--- config.mk ---
export PLATFORM = ihp-sg13g2
export DESIGN_NAME = prog_loader
export DESIGN_NICKNAME = d
export VERILOG_FILES = /design/src/rtl/prog_loader.sv
export SDC_FILE = /design/constraint.sdc
export NUM_CORES = 1
export LEC_CHECK = 0
export BUFFER_PORTS_ARGS = -buffer_cell sg13g2_buf_2
export CAP_MARGIN = 20
export CORE_MARGIN = 20
export CORE_UTILIZATION = 25
export DETAILED_ROUTE_END_ITERATION = 16
export HOLD_SLACK_MARGIN = 0.1
export PLACE_DENSITY_LB_ADDON = 0.12
export SLEW_MARGIN = 25
export SYNTH_ARGS = -nofsm -noshare
export SYNTH_HDL_FRONTEND = slang
export SYNTH_SLANG_ARGS = --single-unit
--- constraint.sdc ---
create_clock -name clk -period 7.3 [get_ports clk]
set_input_delay 0.365 -clock clk [delete_from_list [all_inputs] [get_ports clk]]
set_output_delay 0.365 -clock clk [all_outputs]
set_load 0.1 [all_outputs]
--- src/rtl/prog_loader.sv ---
// rtl/prog_loader.sv - program store writer: streams words into prog[], validates each entry, releases the core
module prog_loader #(
  parameter int MAX_WORDS = 15,
  parameter int IMM_LIMIT = 999
) (
  input  logic        clk,
  input  logic        rst,
  input  logic        reload,
  input  logic        s_valid,
  input  logic [15:0] s_data,
  input  logic        s_last,
  output logic        s_ready,
  output logic [15:0] prog [0:MAX_WORDS-1],
  output logic [3:0]  pLength,
  output logic        core_rst,
  output logic        load_done,
  output logic        load_err,
  output logic [2:0]  err_code,
  output logic [3:0]  err_addr
);
  typedef enum logic [2:0] {IDLE, LOAD, DRAIN, CHECK, DONE, ERROR} state_t;

  localparam logic [3:0] LAST_IDX = 4'(MAX_WORDS - 1);

  state_t      state;
  logic [3:0]  wr_idx;
  logic [3:0]  chk_idx;
  logic [14:0] chk_word;
  logic [2:0]  chk_code;
  logic        accept;

  assign s_ready  = (state == IDLE || state == LOAD || state == DRAIN) && !reload;
  assign accept   = s_valid && s_ready;
  assign chk_word = prog[chk_idx][14:0];

  // MOV (bit 14 clear) is exempt from every rule; first matching rule wins.
  always_comb begin
    int imm;
    imm      = int'($signed(chk_word[10:0]));
    chk_code = 3'd0;
    if (chk_word[14]) begin
      if (chk_word[13:11] <= 3'b011)
        chk_code = 3'd2;
      else if (chk_word[13:11] == 3'b111 && chk_word[10:4] < 7'h7A)
        chk_code = 3'd2;
      else if (chk_word[13:11] == 3'b111 && chk_word[10:4] == 7'h7F && chk_word[3:0] < 4'hC)
        chk_code = 3'd2;
      else if (chk_word[13:11] == 3'b111 && chk_word[10:4] <= 7'h7E && chk_word[3:0] >= pLength)
        chk_code = 3'd3;
      else if ((chk_word[13:11] == 3'b100 || chk_word[13:11] == 3'b101) &&
               (imm > IMM_LIMIT || imm < -IMM_LIMIT))
        chk_code = 3'd4;
    end
  end

  always_ff @(posedge clk or posedge rst) begin
    if (rst) begin
      state     <= IDLE;
      for (int i = 0; i < MAX_WORDS; i++) prog[i] <= 16'h7FFF;
      pLength   <= 4'd1;
      core_rst  <= 1'b1;
      load_done <= 1'b0;
      load_err  <= 1'b0;
      err_code  <= 3'd0;
      err_addr  <= 4'd0;
      wr_idx    <= 4'd0;
      chk_idx   <= 4'd0;
    end else if (reload) begin
      state     <= IDLE;
      for (int i = 0; i < MAX_WORDS; i++) prog[i] <= 16'h7FFF;
      core_rst  <= 1'b1;
      load_done <= 1'b0;
      load_err  <= 1'b0;
      err_code  <= 3'd0;
      err_addr  <= 4'd0;
      wr_idx    <= 4'd0;
      chk_idx   <= 4'd0;
    end else begin
      case (state)
        IDLE, LOAD: begin
          if (accept) begin
            prog[wr_idx] <= s_data;
            wr_idx       <= wr_idx + 4'd1;
            if (s_last) begin
              pLength <= wr_idx + 4'd1;
              chk_idx <= 4'd0;
              state   <= CHECK;
            end else if (wr_idx == LAST_IDX) begin
              state <= DRAIN;
            end else begin
              state <= LOAD;
            end
          end
        end
        DRAIN: begin
          // Surplus words are swallowed so the sender can finish its packet.
          if (accept && s_last) begin
            state    <= ERROR;
            load_err <= 1'b1;
            err_code <= 3'd1;
            err_addr <= 4'd15;
          end
        end
        CHECK: begin
          if (chk_code != 3'd0) begin
            state    <= ERROR;
            load_err <= 1'b1;
            err_code <= chk_code;
            err_addr <= chk_idx;
          end else if (chk_idx == pLength - 4'd1) begin
            state     <= DONE;
            load_done <= 1'b1;
            core_rst  <= 1'b0;
          end else begin
            chk_idx <= chk_idx + 4'd1;
          end
        end
        default: ;
      endcase
    end
  end
endmodule
--- ihp-sg13g2_excerpts/config.mk ---
# Excerpt of ihp-sg13g2/config.mk
# A value set with ?= is a default, which the design's own settings replace.
export DONT_USE_CELLS += \
sg13g2_lgcp_1 \
sg13g2_sighold \
sg13g2_slgcp_1 \
sg13g2_dfrbp_2
export MIN_ROUTING_LAYER    ?= Metal2
export MAX_ROUTING_LAYER    ?= Metal5
--- ihp-sg13g2_excerpts/tech.lef ---
# Excerpt of ihp-sg13g2/lef/sg13g2_tech.lef
LAYER Metal1
  TYPE ROUTING ;
  DIRECTION HORIZONTAL ;
  PITCH 0.42 ;
  WIDTH 0.16 ;
END Metal1
LAYER Metal2
  TYPE ROUTING ;
  DIRECTION VERTICAL ;
  PITCH 0.48 ;
  WIDTH 0.20 ;
END Metal2
LAYER Metal3
  TYPE ROUTING ;
  DIRECTION HORIZONTAL ;
  PITCH 0.42 ;
  WIDTH 0.20 ;
END Metal3
LAYER Metal4
  TYPE ROUTING ;
  DIRECTION VERTICAL ;
  PITCH 0.48 ;
  WIDTH 0.20 ;
END Metal4
LAYER Metal5
  TYPE ROUTING ;
  DIRECTION HORIZONTAL ;
  PITCH 0.42 ;
  WIDTH 0.20 ;
END Metal5
# Excerpt of ihp-sg13g2/lef/sg13g2_stdcell.lef
SITE CoreSite
  CLASS CORE ;
  SIZE 0.48 BY 3.78 ;
END CoreSite
--- ihp-sg13g2_excerpts/setRC.tcl ---
# Excerpt of ihp-sg13g2/setRC.tcl
# kohm/um and pF/um, for estimates until the routed wires are extracted.
set_layer_rc -layer Metal2 -resistance 2.53519E-03 -capacitance 1.69121E-04
set_layer_rc -layer Metal3 -resistance 1.54329E-03 -capacitance 1.82832E-04
set_layer_rc -layer Metal4 -resistance 6.31424E-04 -capacitance 1.66454E-04
set_layer_rc -layer Metal5 -resistance 6.84051E-04 -capacitance 8.57431E-05
set_wire_rc -signal -resistance 2.07259E-03 -capacitance 1.73072E-04
set_wire_rc -clock -resistance 2.48603E-03 -capacitance 1.44812E-04
--- ihp-sg13g2_excerpts/cells.lib ---
/* An excerpt, not the whole library; the values are those that the flow read. Cells: for some kinds
   of gate, the type with the most total area after synthesis of the first run. Some cells of the
   worst setup path after synthesis of the first run are included. Delay tables are given for some
   arcs of that path. Everything else is left out. */
/* ihp-sg13g2/lib/sg13g2_stdcell_typ_1p20V_25C.lib */
library (sg13g2_stdcell_typ_1p20V_25C) {
  delay_model : table_lookup;
  capacitive_load_unit (1,pf);
  leakage_power_unit : "1pW";
  time_unit : "1ns";
  voltage_unit : "1V";
  nom_temperature : 25;
  nom_voltage : 1.2;
  operating_conditions (sg13g2_stdcell_typ_1p20V_25C) {
    process : 1;
    temperature : 25;
    voltage : 1.2;
  }
  lu_table_template (TIMING_DELAY_7x7ds1) {
    variable_1 : input_net_transition;
    variable_2 : total_output_net_capacitance;
  }
  cell (sg13g2_a21oi_1) {
    area : 9.072;
    cell_leakage_power : 114.477;
    pin (Y) {
      direction : "output";
      function : "!((A1*A2)+B1)";
      timing () {
        related_pin : "A1";
        timing_sense : negative_unate;
        timing_type : combinational;
        cell_fall (TIMING_DELAY_7x7ds1) {
          index_1 ("0.0186, 0.0966, 0.174, 0.3294, 0.6408, 1.263, 2.5074");
          index_2 ("0.001, 0.0234, 0.039, 0.0648, 0.108, 0.18, 0.3");
          values ( \
            "0.0394872, 0.134277, 0.198303, 0.303911, 0.480465, 0.77393, 1.26324", \
            "0.0686326, 0.176287, 0.240891, 0.346468, 0.522885, 0.816986, 1.30587", \
            "0.0868663, 0.213236, 0.281434, 0.38842, 0.564757, 0.85844, 1.34795", \
            "0.112125, 0.271752, 0.351187, 0.467424, 0.647851, 0.941855, 1.43065", \
            "0.147382, 0.359059, 0.459309, 0.598676, 0.801644, 1.10879, 1.59943", \
            "0.194549, 0.483526, 0.615471, 0.796653, 1.04631, 1.40214, 1.92879", \
            "0.256659, 0.649864, 0.832757, 1.07519, 1.40579, 1.85542, 2.48437" \
          );
        }
      }
    }
    pin (A1) {
      direction : "input";
      capacitance : 0.00301392;
      rise_capacitance : 0.00298592;
      fall_capacitance : 0.00304192;
    }
    pin (A2) {
      direction : "input";
      capacitance : 0.00304949;
      rise_capacitance : 0.00309582;
      fall_capacitance : 0.00300316;
    }
    pin (B1) {
      direction : "input";
      capacitance : 0.00287829;
      rise_capacitance : 0.0029488;
      fall_capacitance : 0.00280779;
    }
  }
  cell (sg13g2_buf_4) {
    area : 14.5152;
    pin (X) {
      direction : "output";
      function : "A";
      timing () {
        related_pin : "A";
        timing_sense : positive_unate;
        timing_type : combinational;
        cell_fall (TIMING_DELAY_7x7ds1) {
          index_1 ("0.0186, 0.0966, 0.174, 0.3294, 0.6408, 1.263, 2.5074");
          index_2 ("0.001, 0.0936, 0.156, 0.2592, 0.432, 0.72, 1.2");
          values ( \
            "0.0624446, 0.126646, 0.162059, 0.219971, 0.3164, 0.47678, 0.744084", \
            "0.0998451, 0.165055, 0.200625, 0.258456, 0.354944, 0.515315, 0.782426", \
            "0.124525, 0.191821, 0.227359, 0.285247, 0.381483, 0.541902, 0.809068", \
            "0.159644, 0.231784, 0.267445, 0.325087, 0.421314, 0.581694, 0.848629", \
            "0.206049, 0.287523, 0.324136, 0.381138, 0.476863, 0.636349, 0.903047", \
            "0.260422, 0.356317, 0.393672, 0.451581, 0.546171, 0.704788, 0.970741", \
            "0.316414, 0.433542, 0.476436, 0.536923, 0.632485, 0.792146, 1.05667" \
          );
        }
      }
    }
    pin (A) {
      direction : "input";
      capacitance : 0.00370215;
      rise_capacitance : 0.0038592;
      fall_capacitance : 0.00354511;
    }
  }
  cell (sg13g2_dfrbpq_1) {
    area : 48.9888;
    cell_leakage_power : 510.516;
    pin (Q) {
      direction : "output";
      function : "IQ";
    }
    pin (CLK) {
      direction : "input";
      capacitance : 0.00276968;
      rise_capacitance : 0.00296935;
      fall_capacitance : 0.00253673;
    }
    pin (D) {
      direction : "input";
      capacitance : 0.00141962;
      rise_capacitance : 0.00140953;
      fall_capacitance : 0.00142972;
    }
    pin (RESET_B) {
      direction : "input";
      capacitance : 0.00508666;
      rise_capacitance : 0.00509659;
      fall_capacitance : 0.00507838;
    }
    ff (IQ,IQN) {
      clear : "RESET_B'";
      clocked_on : "CLK";
      next_state : "D";
    }
  }
  cell (sg13g2_mux4_1) {
    area : 38.1024;
    cell_leakage_power : 464.975;
    pin (X) {
      direction : "output";
      function : "(A0*(!S0*!S1))+(A1*(S0*!S1))+(A2*(!S0*S1))+(A3*(S0*S1))";
    }
    pin (A0) {
      direction : "input";
      capacitance : 0.0027824;
      rise_capacitance : 0.00282588;
      fall_capacitance : 0.00273892;
    }
    pin (A1) {
      direction : "input";
      capacitance : 0.00275974;
      rise_capacitance : 0.00280055;
      fall_capacitance : 0.00271894;
    }
    pin (A2) {
      direction : "input";
      capacitance : 0.00278105;
      rise_capacitance : 0.0028228;
      fall_capacitance : 0.0027393;
    }
    pin (A3) {
      direction : "input";
      capacitance : 0.00284281;
      rise_capacitance : 0.00288339;
      fall_capacitance : 0.00280222;
    }
    pin (S0) {
      direction : "input";
      capacitance : 0.00824878;
      rise_capacitance : 0.00983066;
      fall_capacitance : 0.0066669;
    }
    pin (S1) {
      direction : "input";
      capacitance : 0.00501805;
      rise_capacitance : 0.0050733;
      fall_capacitance : 0.0049628;
    }
  }
  cell (sg13g2_nand3_1) {
    area : 9.072;
    pin (Y) {
      direction : "output";
      function : "!(A*B*C)";
      timing () {
        related_pin : "C";
        timing_sense : negative_unate;
        timing_type : combinational;
        cell_rise (TIMING_DELAY_7x7ds1) {
          index_1 ("0.0186, 0.0966, 0.174, 0.3294, 0.6408, 1.263, 2.5074");
          index_2 ("0.001, 0.0234, 0.039, 0.0648, 0.108, 0.18, 0.3");
          values ( \
            "0.0313866, 0.0958941, 0.139441, 0.211636, 0.330721, 0.53022, 0.861751", \
            "0.0617536, 0.139592, 0.184045, 0.255866, 0.375537, 0.575159, 0.906614", \
            "0.0792797, 0.175198, 0.224006, 0.298042, 0.417999, 0.617091, 0.948859", \
            "0.102656, 0.231595, 0.291776, 0.376799, 0.503878, 0.705288, 1.03718", \
            "0.132787, 0.314283, 0.394878, 0.504831, 0.656829, 0.876483, 1.21634", \
            "0.167397, 0.421963, 0.536974, 0.685804, 0.887002, 1.15827, 1.54223", \
            "0.202573, 0.555001, 0.719473, 0.935239, 1.21367, 1.58174, 2.07117" \
          );
        }
      }
    }
    pin (A) {
      direction : "input";
      capacitance : 0.00287977;
      rise_capacitance : 0.00291574;
      fall_capacitance : 0.0028438;
    }
    pin (B) {
      direction : "input";
      capacitance : 0.00300949;
      rise_capacitance : 0.00311491;
      fall_capacitance : 0.00290407;
    }
    pin (C) {
      direction : "input";
      capacitance : 0.00297917;
      rise_capacitance : 0.00310025;
      fall_capacitance : 0.00285809;
    }
  }
  cell (sg13g2_nor2_1) {
    area : 7.2576;
    cell_leakage_power : 82.9235;
    pin (Y) {
      direction : "output";
      function : "!(A+B)";
    }
    pin (A) {
      direction : "input";
      capacitance : 0.00304068;
      rise_capacitance : 0.00301218;
      fall_capacitance : 0.00306918;
    }
    pin (B) {
      direction : "input";
      capacitance : 0.00291906;
      rise_capacitance : 0.00299277;
      fall_capacitance : 0.00284534;
    }
  }
}
# [Cells and area after synthesis of the first run, for the excerpt's cell types]
[synth_cell_usage] cell="dfrbpq_1" count=265 total_area_um2=12982.0
[synth_cell_usage] cell="nor2_1" count=459 total_area_um2=3331.2
[synth_cell_usage] cell="a21oi_1" count=237 total_area_um2=2150.1
[synth_cell_usage] cell="mux4_1" count=39 total_area_um2=1486.0
[synth_cell_usage] cell="nand3_1" count=30 total_area_um2=272.2
[synth_cell_usage] cell="buf_4" count=10 total_area_um2=145.2
[synth_cell_usage] cell="other types (31)" count=703 total_area_um2=6061.6
[synth_cell_usage] cell="total" count=1743 total_area_um2=26428.3

# [Worst setup path after synthesis of the first run, arc by arc]
# Ideal clock, no wire load.
[synth_launch] kind="register -> register" launch_clock_arrival_ns=0.0000
[synth_arcs] cell="dfrbpq_1" arc="CLK to Q" edge_in_out="rise to fall" in_slew_ns=0.0000 load_pF=0.0061 cell_delay_ns=0.1578 out_arrival_ns=0.1578
[synth_arcs] cell="inv_1" arc="A to Y" edge_in_out="fall to rise" in_slew_ns=0.0291 load_pF=0.1030 cell_delay_ns=0.3110 out_arrival_ns=0.4688
[synth_arcs] cell="a21oi_1" arc="A1 to Y" edge_in_out="rise to fall" in_slew_ns=0.4204 load_pF=0.0028 cell_delay_ns=0.1365 out_arrival_ns=0.6053
[synth_arcs] cell="mux4_1" arc="A3 to X" edge_in_out="fall to fall" in_slew_ns=0.0986 load_pF=0.0053 cell_delay_ns=0.2184 out_arrival_ns=0.8237
[synth_arcs] cell="or4_1" arc="B to X" edge_in_out="fall to fall" in_slew_ns=0.0456 load_pF=0.0091 cell_delay_ns=0.2220 out_arrival_ns=1.0457
[synth_arcs] cell="a221oi_1" arc="A1 to Y" edge_in_out="fall to rise" in_slew_ns=0.0616 load_pF=0.0061 cell_delay_ns=0.1680 out_arrival_ns=1.2137
[synth_arcs] cell="nand3_1" arc="B to Y" edge_in_out="rise to fall" in_slew_ns=0.1467 load_pF=0.0025 cell_delay_ns=0.1004 out_arrival_ns=1.3142
[synth_arcs] cell="and3_2" arc="C to X" edge_in_out="fall to fall" in_slew_ns=0.0621 load_pF=0.0082 cell_delay_ns=0.1154 out_arrival_ns=1.4296
[synth_arcs] cell="nand3_1" arc="C to Y" edge_in_out="fall to rise" in_slew_ns=0.0309 load_pF=0.0039 cell_delay_ns=0.0447 out_arrival_ns=1.4742
[synth_arcs] cell="buf_4" arc="A to X" edge_in_out="rise to rise" in_slew_ns=0.0558 load_pF=0.0263 cell_delay_ns=0.1115 out_arrival_ns=1.5857
[synth_arcs] cell="o21ai_1" arc="A2 to Y" edge_in_out="rise to fall" in_slew_ns=0.0444 load_pF=0.0036 cell_delay_ns=0.0582 out_arrival_ns=1.6439
[synth_arcs] cell="buf_4" arc="A to X" edge_in_out="fall to fall" in_slew_ns=0.0444 load_pF=0.0203 cell_delay_ns=0.0882 out_arrival_ns=1.7322
[synth_arcs] cell="a221oi_1" arc="A2 to Y" edge_in_out="fall to rise" in_slew_ns=0.0312 load_pF=0.0014 cell_delay_ns=0.1272 out_arrival_ns=1.8593
[synth_path_end] arrival_time_ns=1.8593 required_time_ns=7.1620 slack_ns=5.3027

==> results of run 1 <==
==> per-stage QoR <==
stage | hold WS [ps] | power, mW | util, % | worst slack, ps | std cells
3_5_place_dp | 285 | 2.48 | 27.7 | 3920 | 2067
2_1_floorplan | 268 | 2.38 | - | 2250 | 1743
3_3_place_gp | 290 | 2.48 | 27.7 | 3990 | 2067
6_report | 295 | 3.96 | 29.8 | 3890 | 2118
5_1_grt | 257 | 4.05 | 29.8 | 3590 | 2118
4_1_cts | 269 | 3.97 | 29.8 | 3910 | 2118
==> report_power, final <==
group          internal, mW  switching [mW]
sequential             2.02          0.0381
combinational         0.111           0.293
clock                 0.996           0.497
total                  3.12           0.828
==> routing by layer <==
metal   vias up  share of wire, %
Metal1     6528                 -
Metal2     6130                51
Metal3      186                47
Metal4        2               1.7
Metal5        -            0.0011
==> state kept, by name (all words and copies together), names as in the netlist <==
| signal | cells |
|---|---|
| core_rst | 1 |
| load_done | 1 |
| wr_idx | 4 |
| prog | 240 |
| chk_idx | 4 |
| err_addr | 4 |
| err_code | 3 |
| load_err | 1 |
| state | 3 |
| pLength | 4 |
==> cell type report <==
class | count | area (sq um) | share of cell area (%)
sequential | 265 | 13000 | 41.7
multi-input combinational | 1077 | 10600 | 34.0
timing repair buffer | 480 | 3980 | 12.8
clock buffer | 50 | 2270 | 7.28
inverter | 245 | 1340 | 4.29
clock inverter | 1 | 5.44 | 0.0175
==> cells by family (layout without fill, tap and decap cells) <==
kind of cell              Yosys count  count (layout)  synth area share [%]
AOI/OAI and AO/OA                 315             315                  11.2
xor gates and xnor gates            8               8                 0.439
buffers and inverters             401             776                  10.9
DFF                               265             265                  49.1
muxes                              88              88                  8.99
and+or+nand+nor                   666             666                  19.4
==> cells in the mapped netlist <==
master and n:
nor2_1 459, dfrbpq_1 265, inv_1 244, a21oi_1 237, buf_1 129, nand2_1 82
o21ai_1 53, mux2_1 48, mux4_1 39, nand3_1 30, nand2b_1 22, nor2b_1 17
or2_1 13, a221oi_1 11, and2_1 11, nor3_1 11, buf_4 10, a21o_1 7
a22oi_1 7, buf_16 7, buf_2 7, xnor2_1 6, nand3b_1 4, nand4_1 4
nor4_1 4, buf_8 3, or4_1 2, xor2_1 2, and3_1 1, and3_2 1
and4_1 1, inv_2 1, mux2_2 1, nand2_2 1, nor2b_2 1, nor3_2 1
or3_1 1
==> final timing paths <==
path	cells past startpoint	slack, ps	from	to
min in group asynchronous	2	460	rst	prog[101]$_DFFE_PP1P_
min reg2reg	2	290	core_rst$_DFFE_PP1P_	core_rst$_DFFE_PP1P_
max	14	3890	chk_idx[0]$_DFFE_PP0P_	err_addr[2]$_DFFE_PP0P_
max in group asynchronous	9	5190	rst	prog[161]$_DFFE_PP1P_
min	2	290	core_rst$_DFFE_PP1P_	core_rst$_DFFE_PP1P_
max reg2reg	14	3890	chk_idx[0]$_DFFE_PP0P_	err_addr[2]$_DFFE_PP0P_
==> worst max-delay path, cell delays in order, from the launching register on <==
cell	delay, ps
dfrbpq_1	310
buf_1	220
buf_1	250
buf_1	220
buf_1	170
nand2b_1	100
a21oi_1	90
a221oi_1	250
nand3_1	240
a221oi_1	250
a21oi_1	90
nand4_1	90
nand3_1	370
o21ai_1	450
a221oi_1	170
==> metrics.txt, run 1 <==
CTS Sinks between 200 and 300; crit path max fanout 8; unrepaired setup endpoints after global routing no; count of input and output buffers around 280; DRT antenna net count 0; gp weighted congestion between 0.5 and 0.6; CTS H-tree depth 3; Metal4 Wirelength between 1.5 and 2 mm; Inserted Clock Buffers 43; drt first-iter violations slightly below 700; Metal3 wire len 41.8 mm; Site Rows 85; CTS tree built; dpl hpwl approximately 72 mm; CP Capture Type register; setup TNS 0 ps; Initial Util 25.3%; Well Taps 0; Cells after Synth ~1,700; Synth area leader dfrbpq_1; Synth-to-Final Area Change 17.9%; Final Hold Viols 0; vias in the first global route 13,300; most frequent cells in the layout 459 x nor2_1, 275 x buf_2, 265 x dfrbpq_1; pwr/cell area between 100 and 150 nW/um^2; post-synthesis sequential area ratio 49.1%; Synth warnings 1; Final setup viols 0; CTS clk-pin slew, worst paths ~30 ps; postcts setup bufs 0; Routed WL per cell slightly above 40 um; post-route minimum period 3410 ps; share of the synthesized area in the top cell type 49.1%; worst vdd rail ir drop around 2 mV; most common cell after layout, fill and taps aside nor2_1; Metal4 Resource Use GR less than 1%; Hold WC Path Type reg -> reg; worst-margin pin slew 700 ps; Clock Latency Late Sink roughly 280 ps; Worst Skew between 7 and 8 ps; io pins roughly 280; synthesized area between 20,000 and 30,000 sq um; CTS hold repair buffers 0; Worst EP required approximately 7400 ps; share of layout cells above drive strength 1 15.6%; GRT Resource Usage Total between 8 and 9%; Die Height around 370 um; core area between 100,000 and 150,000 sq um; CTS resizes 0; grt Metal2 use around 19%; initial antenna violation count 0; die span in x 365 um; GR peak layer Metal2; die area roughly 130,000 sq um; Layout Nets approximately 2,100; Max Cap Viol 0; outcome finished clean; Final Max Slew Viols 0; Final Cycle Share 46.8%; DR vias/cell 6.07; clk buf depth 3; Slew Limit Headroom roughly 70%; CP Class reg -> reg; CP arrival roughly 3500 ps; Area contributors post-synth dfrbpq_1 49%, nor2_1 13%, a21oi_1 8.1%; #FFs+latches synth 265; Synth Net Count approximately 1,800; Leak between 4000 and 5000 nW; filler cell count in the final layout 7,143; max-fanout violation count 0; Vias roughly 13,000; GRT overflow 0; Placed Area about 29,000 sq um; fmax 0.293 GHz; Metal2 wire length around 45 mm; DR pass1 iterations 5; post-route design area 31,200 sq um; Synth Area per Inst around 15 sq um; Residual DRC 0; first-pass GRT wire length around 120 mm; CP startpoint kind register; DRT Wirelength a little under 90 mm; CTS Root Cell buf_16; Yosys cell types 37; GR Util Metal3 roughly 15%; largest net degree at the start of global routing 9; Antenna Cells 0
(Power assumes the default switching activity.)
==> inputs of run 2 (changes only) <==
==> constraint.sdc (replaced) <==
create_clock -name clk -period 3 [get_ports clk]
set_input_delay 0.15 -clock clk [delete_from_list [all_inputs] [get_ports clk]]
set_output_delay 0.15 -clock clk [all_outputs]
set_load 0.1 [all_outputs]
==> run 2 against run 1 <==
- die area unchanged
- critical path depth decreased by 2
- sequential power increased by 140%
- clock-buffer cell count unchanged
- sequential share of layout area decreased by 0.27 points
- fmax increased by 30%
- final cell count increased by 0.71%
- power increased by 140%
- critical path type unchanged
- largest power group unchanged
==> metrics.txt, run 2 (synthesized netlist as in run 1, its figures left out) <==
Biggest register prog (unchanged); DR vias/cell 6.07 (about the same); Synth-to-Final Area Change 18.6% (was 17.9%); postcts setup bufs 0 (unchanged); Leak 4680 nW (about the same); core area 104,000 sq um (unchanged); Worst Skew 9.99 ps (was 7.27 ps); Well Taps 0 (unchanged); fmax 0.381 GHz (was 0.293 GHz); vias in the first global route 13,300 (about the same); placed insts 2,080 (was 2,067); slowest cell on the critical path o21ai_1 (unchanged); Hold WC Path Type in -> reg (was reg -> reg); most frequent cells in the layout 459 x nor2_1, 288 x buf_2, 265 x dfrbpq_1 (was 459 x nor2_1, 275 x buf_2, 265 x dfrbpq_1); Inserted Clock Buffers 43 (unchanged); die area 133,000 sq um (unchanged); drt first-iter violations 554 (was 682); Worst EP required 3130 ps (was 7430 ps); initial antenna violation count 0 (unchanged); Final Max Slew Viols 0 (unchanged); Vias 13,000 (was 12,800); Max Cap Viol 0 (unchanged); Die Height 365 um (unchanged); Final setup viols 0 (unchanged); DRT antenna net count 0 (unchanged); worst vdd rail ir drop 4.06 mV (was 1.96 mV); CP startpoint chk_idx[1]$_DFFE_PP0P_ (was chk_idx[0]$_DFFE_PP0P_); R2R Path Start chk_idx[1]$_DFFE_PP0P_ (was chk_idx[0]$_DFFE_PP0P_); die span in x 365 um (unchanged); CTS Root Cell buf_16 (unchanged); largest net degree at the start of global routing 9 (unchanged); gp weighted congestion 0.528 (was 0.538); worst-margin pin slew 706 ps (was 700 ps); Routed WL per cell 41.4 um (was 41.6 um); Residual DRC 0 (unchanged); Metal3 wire len 41.1 mm (was 41.8 mm); post-route minimum period 2630 ps (was 3410 ps); non-filler cells, final 2,133 (was 2,118); unrepaired setup endpoints after global routing no (unchanged); CTS Sinks 265 (unchanged); Metal2 wire length 46.1 mm (was 44.7 mm); Reg2Reg Setup Slack 370 ps (was 3890 ps); Final Cycle Share 87.6% (was 46.8%); outcome finished clean (unchanged); pwr/cell area 307 nW/um^2 (was 127 nW/um^2); DRT Wirelength 88.3 mm (was 88.0 mm); first-pass GRT wire length 122 mm (about the same); CP arrival 2750 ps (was 3540 ps); Initial Util 25.3% (unchanged); count of input and output buffers 275 (unchanged); DR pass1 iterations 5 (unchanged); min-delay src s_data[4] (was core_rst$_DFFE_PP1P_); Hold Slack 155 ps (was 295 ps); max-fanout violation count 0 (unchanged); most common cell after layout, fill and taps aside nor2_1 (unchanged); CTS tree built (unchanged); Final Hold Viols 0 (unchanged); CP startpoint kind register (unchanged); Hold Path Cell Cnt 4 (was 2); Clock Latency Late Sink 280 ps (about the same); setup TNS 0 ps (unchanged); path depth of the worst reg2reg path 12 (was 14); hold path endpoint prog[228]$_DFFE_PP1P_ (was core_rst$_DFFE_PP1P_); crit-path cells buf_2, buf_1, nand2b_1, nand3_1, a221oi_1, nand3_1, a221oi_1, a21oi_1, nand4_1, nand3_1, o21ai_1, a221oi_1 (was buf_1, buf_1, buf_1, buf_1, nand2b_1, a21oi_1, a221oi_1, nand3_1, a221oi_1, a21oi_1, nand4_1, nand3_1, o21ai_1, a221oi_1); Antenna Cells 0 (unchanged); max incr delay on CP 370 ps (was 450 ps); Layout Nets 2,148 (was 2,133); clk buf depth 3 (unchanged); CP Capture Type register (unchanged); CP Buf/Inv Count 2 (was 4); CP Class reg -> reg (unchanged); io pins 276 (unchanged); Metal4 Wirelength 1.11 mm (was 1.54 mm); share of layout cells above drive strength 1 16.5% (was 15.6%); dpl hpwl 73.3 mm (was 72.3 mm); CTS H-tree depth 3 (unchanged); Slew Limit Headroom 71.8% (was 72.1%); Worst R2R End err_addr[2]$_DFFE_PP0P_ (unchanged); number of flip-flops in the largest register 240 (unchanged); CTS clk-pin slew, worst paths 30 ps (about the same); filler cell count in the final layout 7,132 (was 7,143); Site Rows 85 (unchanged); GRT Resource Usage Total 8.46% (was 8.44%); DR top layer Metal5 (unchanged); crit path max fanout 8 (unchanged); CP top delay family compound AO/OA/AOI/OAI gates (unchanged); GRT overflow 0 (unchanged)
==> run 2: worst max path at each step <==
stage | to | slack [ps] | depth (start not counted)
after floorplan | chk_idx[0]$_DFFE_PP0P_ | 380 | 1
after global placement | chk_idx[0]$_DFFE_PP0P_ | 440 | 14
after detailed placement | err_addr[2]$_DFFE_PP0P_ | 400 | 11
after CTS | err_addr[2]$_DFFE_PP0P_ | 380 | 12
after global routing | err_addr[3]$_DFFE_PP0P_ | 90 | 12
final | err_addr[2]$_DFFE_PP0P_ | 370 | 12
==> run 2: what timing repair did <==
item	in CTS	in global routing
gates resized for setup	0	0
hold buffers	2	0
hold endpoints to repair	6	0
==> run 2: area by class of cell <==
type | count | area [sq um] | area share (%)
clock buffer | 50 | 2270 | 7.23
clock inverter | 1 | 5.44 | 0.0174
timing repair buffer | 495 | 4190 | 13.3
sequential | 265 | 13000 | 41.4
multi-input combinational | 1077 | 10600 | 33.7
inverter | 245 | 1340 | 4.26
==> run 2: worst min-delay path: cells and delay by family <==
family | cells | cell delay (ps)
buffers and inverters | 1 | 110
AO/OA/AOI/OAI | 1 | 40
AND/OR/NAND/NOR | 2 | 90
==> run 2: power breakdown <==
| group | switching, mW | total, mW | internal [mW] |
|---|---|---|---|
| clock | 1.21 | 3.64 | 2.42 |
| combinational | 0.722 | 1.00 | 0.280 |
| sequential | 0.0886 | 5.00 | 4.91 |
| total | 2.02 | 9.64 | 7.61 |
==> run 2: stage by stage <==
stage / worst slack (ps) / util [%] / instance area [sq um] / total power, mW
final: 373 / 30.0 / 31400 / 9.64
after global routing: 90.3 / 30.0 / 31400 / 9.87
after CTS: 383 / 30.0 / 31400 / 9.65
after detailed placement: 404 / 27.8 / 29100 / 6.04
after global placement: 437 / 27.8 / 29100 / 6.04
after floorplan: 378 / - / 26400 / 5.75
==> run 2: per-layer routing <==
layer,vias up,global-route usage [%]
Metal5,-,0
Metal4,2,0.0857
Metal3,151,14.3
Metal2,6234,20.0
Metal1,6563,-
